--- config.mk ---
export PLATFORM = asap7
export DESIGN_NAME = phy_cfg_seq
export DESIGN_NICKNAME = d
export VERILOG_FILES = /design/src/rtl/phy_cfg_pkg.sv /design/src/rtl/phy_cfg_rom.sv /design/src/rtl/phy_cfg_seq.sv
export SDC_FILE = /design/constraint.sdc
export NUM_CORES = 1
export LEC_CHECK = 0
export BUFFER_PORTS_ARGS = -buffer_cell BUFx2_ASAP7_75t_R
export CORE_ASPECT_RATIO = 0.6
export CORE_MARGIN = 1
export CORE_UTILIZATION = 44
export CORNER = BC
export CTS_BUF_LIST = BUFx8_ASAP7_75t_R
export DETAILED_ROUTE_END_ITERATION = 10
export GPL_TIMING_DRIVEN = 0
export PLACE_DENSITY_LB_ADDON = 0.25
export SLEW_MARGIN = 30
export SYNTH_ARGS = -nofsm -noshare
export SYNTH_HDL_FRONTEND = slang
export SYNTH_SLANG_ARGS = --single-unit
--- constraint.sdc ---
# times in ps, capacitances in fF
create_clock -name clk -period 450 [get_ports clk]
set_input_delay 22.5 -clock clk [delete_from_list [all_inputs] [get_ports clk]]
set_output_delay 22.5 -clock clk [all_outputs]
set_load 1 [all_outputs]
--- src/rtl/phy_cfg_pkg.sv ---
// phy_cfg_pkg: shared types and default configuration table for the PHY
// configuration sequencer.
// Build option: PHY_CFG_POLL_EN (consumed by phy_cfg_seq) enables the
// post-write status polling phase.
package phy_cfg_pkg;

    // Sequencer states
    typedef enum logic [2:0] {
        ST_IDLE  = 3'd0,
        ST_WRITE = 3'd1,
        ST_POLL  = 3'd2,
        ST_GAP   = 3'd3,
        ST_DONE  = 3'd4,
        ST_FAIL  = 3'd5
    } cfg_state_t;

    // One configuration-table entry: PHY register address and write data
    typedef struct packed {
        logic [4:0]  addr;
        logic [15:0] data;
    } cfg_entry_t;

    // Default table: soft reset, advertise 10/100, restart autoneg, 1000BASE-T ctrl
    localparam cfg_entry_t ENTRY_0 = '{addr: 5'd0, data: 16'h8000};
    localparam cfg_entry_t ENTRY_1 = '{addr: 5'd4, data: 16'h01E1};
    localparam cfg_entry_t ENTRY_2 = '{addr: 5'd0, data: 16'h1200};
    localparam cfg_entry_t ENTRY_3 = '{addr: 5'd9, data: 16'h0000};
    localparam cfg_entry_t ENTRY_NONE = '{addr: 5'd0, data: 16'h0000};

    // Table lookup; indices beyond the populated table read as all-zero
    function automatic cfg_entry_t default_entry(input logic [3:0] idx);
        cfg_entry_t e;
        case (idx)
            4'd0:    e = ENTRY_0;
            4'd1:    e = ENTRY_1;
            4'd2:    e = ENTRY_2;
            4'd3:    e = ENTRY_3;
            default: e = ENTRY_NONE;
        endcase
        return e;
    endfunction

endpackage

--- src/rtl/phy_cfg_rom.sv ---
// phy_cfg_rom: combinational index-to-entry lookup into the default
// configuration table.
module phy_cfg_rom
    import phy_cfg_pkg::*;
#(
    parameter int IDX_W = 2
) (
    input  logic [IDX_W-1:0] idx,
    output cfg_entry_t       entry
);

    // Pure table lookup, no state
    always_comb begin
        entry = default_entry(4'(idx));
    end

endmodule

--- src/rtl/phy_cfg_seq.sv ---
// phy_cfg_seq: writes a table of PHY registers over a management
// controller, optionally polls PHY status until ready, and flags
// completion, timeout and link state. All outputs are registered and are
// computed from the next state so they are valid in the cycle a state is
// entered.
// Build option: define PHY_CFG_POLL_EN to include the POLL/GAP status
// polling phase; without it the last write completes the run directly.
module phy_cfg_seq
    import phy_cfg_pkg::*;
#(
    parameter int NUM_REGS    = 4,
    parameter int TIMEOUT_CYC = 4096,
    parameter int POLL_GAP    = 256
) (
    input  logic        clk,
    input  logic        rst,
    input  logic        start,
    input  logic        write_over,
    input  logic        mdio_ready,
    output logic        mdio_init,
    output logic [4:0]  reg_addr,
    output logic [15:0] data,
    output logic        status_req,
    output logic        cfg_busy,
    output logic        cfg_done,
    output logic        cfg_timeout,
    output logic        link_up
);

    localparam int IDX_W = (NUM_REGS > 1) ? $clog2(NUM_REGS) : 1;
    localparam int TMR_W = (TIMEOUT_CYC > 1) ? $clog2(TIMEOUT_CYC) : 1;
    localparam logic [IDX_W-1:0] IDX_LAST  = IDX_W'(NUM_REGS - 1);
    localparam logic [TMR_W-1:0] TMR_LIMIT = TMR_W'(TIMEOUT_CYC - 1);
    localparam logic [TMR_W-1:0] TMR_MAX   = {TMR_W{1'b1}};

    cfg_state_t       state_r, state_s;
    logic [IDX_W-1:0] idx_r, idx_s;
    logic [TMR_W-1:0] tmr_r, tmr_s;
    logic             done_s, timeout_s, link_s;
    logic             init_s, busy_s, status_s;
    logic [4:0]       addr_s;
    logic [15:0]      data_s;
    cfg_entry_t       rom_entry_s;

`ifdef PHY_CFG_POLL_EN
    localparam int GAP_W = (POLL_GAP > 1) ? $clog2(POLL_GAP) : 1;
    localparam logic [GAP_W-1:0] GAP_LAST = GAP_W'(POLL_GAP - 1);
    logic [GAP_W-1:0] gap_r, gap_s;
`else
    // Status is never read in this build
    logic unused_mdio_ready_s;
    assign unused_mdio_ready_s = mdio_ready;
`endif

    // Entry for the index that will be current after this edge
    phy_cfg_rom #(.IDX_W(IDX_W)) u_rom (
        .idx   (idx_s),
        .entry (rom_entry_s)
    );

    // Next-state, index, frame timer and sticky-flag logic
    always_comb begin
        state_s   = state_r;
        idx_s     = idx_r;
        tmr_s     = {TMR_W{1'b0}};
        done_s    = cfg_done;
        timeout_s = cfg_timeout;
        link_s    = link_up;
`ifdef PHY_CFG_POLL_EN
        gap_s     = {GAP_W{1'b0}};
`endif
        case (state_r)
            ST_IDLE, ST_DONE, ST_FAIL: begin
                if (start) begin
                    state_s   = ST_WRITE;
                    idx_s     = {IDX_W{1'b0}};
                    done_s    = 1'b0;
                    timeout_s = 1'b0;
                    link_s    = 1'b0;
                end else begin
                    state_s = state_r;
                end
            end
            ST_WRITE: begin
                if (write_over) begin
                    // Timer restarts for the next frame (default above)
                    if (idx_r != IDX_LAST) begin
                        idx_s = idx_r + IDX_W'(1'b1);
                    end else begin
`ifdef PHY_CFG_POLL_EN
                        state_s = ST_POLL;
`else
                        state_s = ST_DONE;
                        done_s  = 1'b1;
`endif
                    end
                end else if (tmr_r == TMR_LIMIT) begin
                    state_s   = ST_FAIL;
                    timeout_s = 1'b1;
                end else begin
                    tmr_s = (tmr_r == TMR_MAX) ? tmr_r : tmr_r + TMR_W'(1'b1);
                end
            end
`ifdef PHY_CFG_POLL_EN
            ST_POLL: begin
                if (write_over) begin
                    state_s = ST_GAP;
                end else if (tmr_r == TMR_LIMIT) begin
                    state_s   = ST_FAIL;
                    timeout_s = 1'b1;
                end else begin
                    tmr_s = (tmr_r == TMR_MAX) ? tmr_r : tmr_r + TMR_W'(1'b1);
                end
            end
            ST_GAP: begin
                // Status is only trusted on the first cycle after the read frame
                if ((gap_r == {GAP_W{1'b0}}) && mdio_ready) begin
                    state_s = ST_DONE;
                    done_s  = 1'b1;
                    link_s  = 1'b1;
                end else if (gap_r == GAP_LAST) begin
                    state_s = ST_POLL;
                end else begin
                    gap_s = gap_r + GAP_W'(1'b1);
                end
            end
`endif
            default: begin
                state_s = ST_IDLE;
            end
        endcase
`ifndef PHY_CFG_POLL_EN
        link_s = 1'b0;
`endif
    end

    // Output decode from the next state so registered outputs line up with it
    always_comb begin
        init_s = (state_s == ST_WRITE);
        busy_s = (state_s == ST_WRITE) || (state_s == ST_POLL) || (state_s == ST_GAP);
        if (init_s) begin
            addr_s = rom_entry_s.addr;
            data_s = rom_entry_s.data;
        end else begin
            addr_s = 5'd0;
            data_s = 16'h0000;
        end
`ifdef PHY_CFG_POLL_EN
        status_s = (state_s == ST_POLL);
`else
        status_s = 1'b0;
`endif
    end

    // State, counters and registered outputs
    always_ff @(posedge clk) begin
        if (rst) begin
            state_r     <= ST_IDLE;
            idx_r       <= {IDX_W{1'b0}};
            tmr_r       <= {TMR_W{1'b0}};
            mdio_init   <= 1'b0;
            reg_addr    <= 5'd0;
            data        <= 16'h0000;
            status_req  <= 1'b0;
            cfg_busy    <= 1'b0;
            cfg_done    <= 1'b0;
            cfg_timeout <= 1'b0;
            link_up     <= 1'b0;
        end else begin
            state_r     <= state_s;
            idx_r       <= idx_s;
            tmr_r       <= tmr_s;
            mdio_init   <= init_s;
            reg_addr    <= addr_s;
            data        <= data_s;
            status_req  <= status_s;
            cfg_busy    <= busy_s;
            cfg_done    <= done_s;
            cfg_timeout <= timeout_s;
            link_up     <= link_s;
        end
    end

`ifdef PHY_CFG_POLL_EN
    // Poll gap counter
    always_ff @(posedge clk) begin
        if (rst) begin
            gap_r <= {GAP_W{1'b0}};
        end else begin
            gap_r <= gap_s;
        end
    end
`endif

endmodule

==> results of run 1 <==
-- where the power goes --
part            total, W  internal, W  switching (W)
registers      0.0000794    0.0000785    0.000000838
logic          0.0000167   0.00000895     0.00000770
clock network  0.0000556    0.0000310      0.0000246
total           0.000152     0.000118      0.0000331
-- layout make-up --
type / count / share of cell area
multi-input combinational: 70 / 0.3640
tap: 34 / 0.05052
clock inverter: 1 / 0.002972
timing repair buffer: 19 / 0.07058
tie: 12 / 0.02675
sequential: 23 / 0.3418
inverter: 14 / 0.03120
buffer: 22 / 0.08544
clock buffer: 3 / 0.02675
-- flip-flops by register name, summed over array words and instances, names as in the netlist --
name,cells
cfg_done,1
cfg_timeout,1
data,3
idx_r,2
mdio_init,1
reg_addr,1
state_r,2
tmr_r,12
-- critical path: cells and delay by family, from the launching register on --
family | cells | cell delay (ps)
simple gates | 4 | 147
flops | 1 | 48
buf+inv | 1 | 17
-- metal layers --
metal  up-vias  global-route usage
M1         475                   -
M7           -                   0
M3          66             0.08547
M6           0                   0
M2         542              0.1191
M4          11             0.02445
M5           0             0.01801
-- path summary, 6_finish.rpt --
kind | start | end | slack, ps | cells after the start
max | tmr_r[0] | reg_addr[0] | 233 | 5
min | rst | state_r[2] | 9 | 3
max reg2reg | tmr_r[0] | reg_addr[0] | 233 | 5
min reg2reg | tmr_r[4] | tmr_r[4] | 46 | 2
-- logic make-up (layout without fill, tap and decap cells) --
family          Yosys count  in the layout
xor+xnor                  2              2
simple gates             48             48
buf+inv                  36             59
other cells               1             12
compound gates           20             20
flops                    23             23
-- placed cells by master, fill, tap and decap left out, drive strengths merged --
cell    instances
INV            15
AND2            9
AND3           12
TIELO          12
AO31            1
AND5            1
OA21            7
BUF            44
OR5             4
XOR2            2
NOR2            2
AND4            3
NAND2           8
AOI21           3
OR3             5
OA211           4
OAI21           3
OR4             2
OR2             2
AO21            2
DFFHQN         23
-- through the flow --
| step | cells | cell area [um^2] | hold slack (ps) | power (W) | setup WS (ps) |
|---|---|---|---|---|---|
| global route | 198 | 19.62 | 8.996 | 0.0001557 | 228.6 |
| finish | 198 | 19.62 | 9.046 | 0.0001516 | 232.9 |
| detailed placement | 193 | 18.97 | 34.55 | 0.00009813 | 231.3 |
| floorplan | 141 | 16.66 | 17.23 | 0.00009432 | 239.8 |
| global placement | 193 | 18.97 | 34.02 | 0.00009801 | 231.1 |
| CTS | 198 | 19.62 | 8.701 | 0.0001522 | 234.2 |
==> impl_metrics.yaml, run 1 <==
yosys:
  synth_cells: 130
  synth_top_area_cell: "DFFHQNx1"
  synth_top_flop_cell: "DFFHQNx1"
  synth_common_cells: "DFFHQNx1 (23), BUFx2 (21), INVx1 (14), AND3x1 (9)"
  synthAdderAreaFrac: 0
  async_flop_share: 0
  avgSynthCellArea_um2: 0.1245
  syn_area_um2: 16.18
  synthDistinctLibCells: 25
  synth_compound_gate_area_share: 0.1414
  ys_top_cells_by_area: "DFFHQNx1 (41%), BUFx2 (9.5%), AND3x1 (4.9%), OA21x2 (4.4%), AND2x2 (4.3%)"
  synth_top_area_share: 0.4144
  synth_comb_area_leader: "simple AND/OR/NAND/NOR gates"
  ys_ff_latch: 23
  yosysMostFrequentCell: "DFFHQNx1"
  seq_area_frac_synth: 0.4144
  synth-xor-area-share: 0.01982
  synth-simple-area-share: 0.2802
  ys_warn_count: 1
floorplanning:
  start_util: 0.4534
  core_um2: 35.69
  die_y_um: 6.697
  num_io_pins: 32
  rows: 17
  die_x_um: 9.829
  dieArea_um2: 65.82
global_routing:
  grt_pass1_wl_um: 430
  grt_max_degree: 14
  grt_overflow: 0
  gr-usage-all-layers: 0.05020
  grt_pass1_vias: 984
flow_run:
  cap_violations: 0
route:
  wl_m3_um: 99
  drt_iter0_markers: 27
  via_per_inst: 5.525
  detailedRoute.firstPassIterationCount: 3
  maxUsedRoutingLayer: "M5"
  wl_per_cell_um: 1.258
  m4_length_um: 30
  ant_nets: 0
  wl_m2_um: 110
  drt-total-wl_um: 249
  vias: 1094
  drcViolationCount: 0
timing:
  relSlewSlack: 0.8712
  setup_viol: 0
  clock_skew_ps: 1.985
  tightest_slew_ps: 41.23
  max_freq_mhz: 4607
  maxSlewViolCount: 0
  rsz0062_at_grt: "false"
  post-route-min-period_ps: 217.1
  finalHoldViolations: 0
  post-route-period-util: 0.4823
  tns_ps: 0
pwr:
  ir_worst_vdd_mv: 2.176
  leakagePower_nw: 12.32
  power_density_nw_per_um2: 7725
final_layout:
  multiInputGateArea_um2: 7.144
  final_core_util: 0.5498
  n_antenna_cell: 0
  ff_latch_area_um2: 6.707
  drive_gt1_frac: 0.4512
  nFillCells: 191
  fin_nets: 170
  syn2layout_area_growth_pct: 21.26
critical_path:
  crit_slowest_cell: "DFFHQNx1"
  required_ps: 481
  path_max_fanout: 7
  path_class: "reg -> reg"
  worstPathArrival_ps: 248
  crit_path_end_kind: "register"
  worst_path_most_repeated_cell: "OR5x1"
  cp_slowest_stage_delay_ps: 48
  crit_chain: "OR5x1, OR5x1, OR5x1, BUFx6f, AND4x2"
  startpoint_type: "register"
worst_hold_path:
  hold_path_class: "in -> reg"
clock_network:
  cts-resized-gates: 0
  htree_levels: 1
  clk_latency_ps: 35
  path_clk_slew_ps: 12
  post-cts-setup-buffers: 0
  cts.sinks: 23
  cts_buffer_depth: 2
  cts_tree: "done"
  clockRootBuffer: "BUFx8"
  numCtsBuffers: 3
  hold_buffers: 1
placed_design:
  finalWeightedCongestion: 0.5065
  port_buffers: 18
  post-dp-hpwl_um: 204.2
run_status:
  status: "finished, final reports clean"
Power figures use the tool's default switching activity.
==> inputs of run 2 (changes only) <==
- clock period: 450 -> 215 ps (I/O delays scaled with it)
==> run 2 against run 1 <==
Effect of this change:
- flip-flop and latch count unchanged
- cell count is 1.0% higher
- clock skew about the same
- register-to-register slack got worse by 230 ps
- critical path type unchanged
==> impl_metrics.yaml, run 2 (synthesis gave the netlist of run 1 again) <==
run_status:
  status: "finished, final reports clean"
route:
  vias: 1112
  via_per_inst: 5.560
  wl_per_cell_um: 1.300
  detailedRoute.firstPassIterationCount: 2
  ant_nets: 0
  wl_m3_um: 107
  drcViolationCount: 0
  drt_iter0_markers: 23
  wl_m2_um: 114
  drt-total-wl_um: 260
  m4_length_um: 30
final_layout:
  nFillCells: 189
  fin_nets: 172
  design_area_um2: 19.81
  layout_common_cells: "BUFx2 (41), DFFHQNx1 (22), INVx1 (14), TIELOx1 (12), AND3x1 (9)"
  largest_reg_flops: 12
  final_cells: 200
  n_antenna_cell: 0
  syn2layout_area_growth_pct: 22.43
  largest-register: "tmr_r"
  drive_gt1_frac: 0.4699
  final_common_cell: "BUFx2"
  reg_top3: "tmr_r x12, data x3"
critical_path:
  path_class: "reg -> reg"
  crit_family: "simple AND/OR/NAND/NOR gates"
  path_max_fanout: 7
  cp_slowest_stage_delay_ps: 50
  required_ps: 246
  crit_slowest_cell: "OR5x2"
  startpoint_type: "register"
  cp.buffers_inverters: 1
  crit_chain: "OR5x2, OR5x1, OR5x1, BUFx6f, AND4x2"
  crit_path_end_kind: "register"
  worstPathArrival_ps: 241
  worst_path_most_repeated_cell: "OR5x1"
timing:
  relSlewSlack: 0.8676
  post-route-period-util: 0.9790
  max_freq_mhz: 4751
  tightest_slew_ps: 42.37
  setup_viol: 0
  maxSlewViolCount: 0
  finalHoldViolations: 0
  rsz0062_at_grt: "false"
  clock_skew_ps: 1.961
  post-route-min-period_ps: 210.5
  finalWorstSetupSlack_ps: 4.513
placed_design:
  finalWeightedCongestion: 0.5065
  pre_cts_ws_ps: -3.737
  post-dp-hpwl_um: 204.2
  port_buffers: 18
  place_area_um2: 18.97
  place_inst: 193
global_routing:
  gr-usage-all-layers: 0.05120
  grt_max_degree: 14
  grt_pass1_vias: 1008
  grt_overflow: 0
  grt_pass1_wl_um: 440
clock_network:
  numCtsBuffers: 3
  clockRootBuffer: "BUFx8"
  path_clk_slew_ps: 12
  htree_levels: 1
  cts.sinks: 23
  clk_latency_ps: 35
  cts_buffer_depth: 2
  cts_tree: "done"
floorplanning:
  core_um2: 35.69
  rows: 17
  num_io_pins: 32
  die_x_um: 9.829
  die_y_um: 6.697
  dieArea_um2: 65.82
  start_util: 0.4534
worst_hold_path:
  hold_path_class: "in -> reg"
pwr:
  leakagePower_nw: 12.61
  ir_worst_vdd_mv: 4.578
  power_density_nw_per_um2: 16060
flow_run:
  cap_violations: 0
-- run 2: power breakdown --
group	internal, W	total [W]	switching (W)
Combinational	0.0000190	0.0000354	0.0000163
Sequential	0.000164	0.000166	0.00000176
Clock	0.0000650	0.000117	0.0000517
-- run 2: metrics by stage --
stage | hold slack [ps] | TNS, ps | total power (W) | utilization
floorplan | 5.484 | 0 | 0.0001974 | -
global placement | 22.27 | -6.897 | 0.0002051 | 0.5315
detailed placement | 22.80 | -7.301 | 0.0002054 | 0.5315
CTS | 1.026 | 0 | 0.0003190 | 0.5523
global route | 1.367 | 0 | 0.0003264 | 0.5551
finish | 0.8403 | 0 | 0.0003182 | 0.5551
-- run 2: worst min-delay path: stages --
cell and delay (ps):
BUFx2 13, OA21x2 16, AOI21x1 7
-- run 2: worst paths after layout --
path             from           to  slack [ps]  cells after the start
max          tmr_r[0]  reg_addr[0]           5                      5
max reg2reg  tmr_r[0]  reg_addr[0]           5                      5
min             start   state_r[2]         0.8                      3
min reg2reg  tmr_r[4]     tmr_r[4]          47                      2
-- run 2: final cells by class --
cell class,instances,area (um^2),area share
multi-input cells,70,7.159,0.3613
flip-flops and latches,23,6.721,0.3392
plain buffers,22,1.677,0.08462
repair buffers,21,1.545,0.07800
well taps,34,0.9914,0.05004
inverters,14,0.6124,0.03091
clock buffers,3,0.5249,0.02649
tie cells,12,0.5249,0.02649
clock inverters,1,0.05832,0.002943
-- run 2: repair_timing --
item / in CTS / in global routing
endpoints found under the hold margin: 3 / 0
setup endpoints to repair: 5 / 7
hold buffers: 2 / 0
pin swaps: 0 / 2
setup buffers: 0 / 1
gates resized for setup: 1 / 1
-- run 2: per-layer routing --
| layer | part of all wire | global-route usage | up-vias |
|---|---|---|---|
| M6 | 0 | 0 | 0 |
| M3 | 0.41 | 0.08854 | 62 |
| M4 | 0.12 | 0.02445 | 11 |
| M5 | 0.031 | 0.01801 | 0 |
| M2 | 0.44 | 0.1207 | 560 |
| M1 | - | - | 479 |
| M7 | 0 | 0 | - |
==> inputs of run 3 (changes only) <==
- REMOVE_ABC_BUFFERS: not set -> 1
==> run 3 against run 2 <==
Effect of this change:
- count of clock-buffer cells in the layout is the same
- fmax grew 1.4%
- setup slack better by 2.9 ps
- clock power about the same
- wire length down 1.9%
- global-route usage fell by 0.090 points
- clock skew shrank 0.41 ps
- register-to-register slack improved by 3 ps
- die area stayed put
- critical path depth fell by 1
- sequential share of layout area rose by 3.1 points
- largest power group unchanged
==> impl_metrics.yaml, run 3 (synthesis gave the netlist of run 1 again) <==
timing:
  finalWorstSetupSlack_ps: 7.412
  relSlewSlack: 0.8295
  clock_skew_ps: 1.548
  tightest_slew_ps: 54.54
  max_freq_mhz: 4817
  maxSlewViolCount: 0
  post-route-min-period_ps: 207.6
  finalHoldViolations: 0
  post-route-period-util: 0.9655
  setup_viol: 0
  tns_ps: 0
  rsz0062_at_grt: "false"
floorplanning:
  die_x_um: 9.829
  num_io_pins: 32
  die_y_um: 6.697
  rows: 17
  core_um2: 35.69
  start_util: 0.4534
  dieArea_um2: 65.82
route:
  vias: 1062
  m4_length_um: 31
  wl_m3_um: 100
  drt_iter0_markers: 19
  wl_m2_um: 112
  detailedRoute.firstPassIterationCount: 2
  via_per_inst: 5.966
  drcViolationCount: 0
  drt-total-wl_um: 255
  ant_nets: 0
  wl_per_cell_um: 1.433
final_layout:
  layout_common_cells: "DFFHQNx1 (23), BUFx2 (20), INVx1 (14), TIELOx1 (12), AND3x1 (9)"
  drive_gt1_frac: 0.3819
  syn2layout_area_growth_pct: 11.98
  final_cells: 178
  fin_nets: 150
  n_antenna_cell: 0
  nFillCells: 176
  reg_top3: "tmr_r x12, data x3"
  final_common_cell: "DFFHQNx1"
  largest-register: "tmr_r"
  largest_reg_flops: 12
global_routing:
  grt_pass1_wl_um: 426
  gr-usage-all-layers: 0.05031
  grt_max_degree: 14
  grt_overflow: 0
  grt_pass1_vias: 988
placed_design:
  post-dp-hpwl_um: 196.1
  port_buffers: 18
  finalWeightedCongestion: 0.5183
  place_inst: 171
  pre_cts_ws_ps: -9.371
pwr:
  ir_worst_vdd_mv: 5.614
  power_density_nw_per_um2: 17220
  power_w: 0.0003120
  leakagePower_nw: 10.84
flow_run:
  cap_violations: 0
critical_path:
  cp.buffers_inverters: 0
  path_max_fanout: 7
  worstPathArrival_ps: 239
  crit_family: "simple AND/OR/NAND/NOR gates"
  worst_path_most_repeated_cell: "OR5x1"
  startpoint_type: "register"
  crit_path_end_kind: "register"
  required_ps: 247
  cp_slowest_stage_delay_ps: 53
  path_class: "reg -> reg"
  crit_chain: "OR5x1, OR5x1, OR5x2, AND4x2"
  crit_slowest_cell: "OR5x2"
clock_network:
  clockRootBuffer: "BUFx8"
  path_clk_slew_ps: 13
  cts.sinks: 23
  cts_buffer_depth: 2
  numCtsBuffers: 3
  cts_tree: "done"
  htree_levels: 1
  clk_latency_ps: 34
run_status:
  status: "finished, final reports clean"
worst_hold_path:
  hold_path_class: "in -> reg"
[run 3: final timing paths]
| kind | startpoint | end | slack (ps) | cells after the start |
|---|---|---|---|---|
| worst min register to register | tmr_r[4] | tmr_r[4] | 46 | 2 |
| worst max register to register | tmr_r[0] | reg_addr[0] | 7 | 4 |
| worst max-delay path | tmr_r[0] | reg_addr[0] | 7 | 4 |
| worst min-delay path | start | state_r[2] | 0.3 | 3 |
[run 3: through the flow]
| step | utilization | hold WS, ps | instance area [um^2] |
|---|---|---|---|
| after global routing | 0.5078 | 0.3751 | 18.12 |
| after global placement | 0.4845 | 22.90 | 17.29 |
| final | 0.5078 | 0.2727 | 18.12 |
| after floorplan | - | 5.484 | 14.99 |
| after CTS | 0.5078 | 0.4344 | 18.12 |
| after detailed placement | 0.4845 | 22.84 | 17.29 |
[run 3: layer usage]
metal | share of wire | GRT usage
M7 | 0 | 0
M6 | 0 | 0
M5 | 0.039 | 0.02008
M4 | 0.12 | 0.02873
M3 | 0.39 | 0.08291
M2 | 0.44 | 0.1168
[run 3: final cells by class]
cell class | count | area (um^2) | share of cell area
Multi-Input combinational cell | 70 | 7.159 | 0.3950
Sequential cell | 23 | 6.707 | 0.3701
Timing Repair Buffer | 21 | 1.545 | 0.08528
Tap cell | 34 | 0.9914 | 0.05471
Inverter | 14 | 0.6124 | 0.03379
Clock buffer | 3 | 0.5249 | 0.02896
Tie cell | 12 | 0.5249 | 0.02896
Clock inverter | 1 | 0.05832 | 0.003218
[run 3: what timing repair did]
item                                    4_1_cts  5_1_grt
setup buffers                                 1        0
gates resized for setup                       1        0
endpoints found under the hold margin         3        0
hold buffers                                  2        0
endpoints found under the setup margin        7        0
[run 3: worst reg2reg max path, stage by stage, from the launching register on]
cell and delay (ps):
DFFHQNx1 48, OR5x1 37, OR5x1 45, OR5x2 53, AND4x2 22
[run 3: power breakdown]
part,internal [W],total (W),switching [W]
clock network,0.0000650,0.000117,0.0000524
logic,0.0000135,0.0000277,0.0000141
registers,0.000164,0.000167,0.00000264
total,0.000243,0.000312,0.0000692
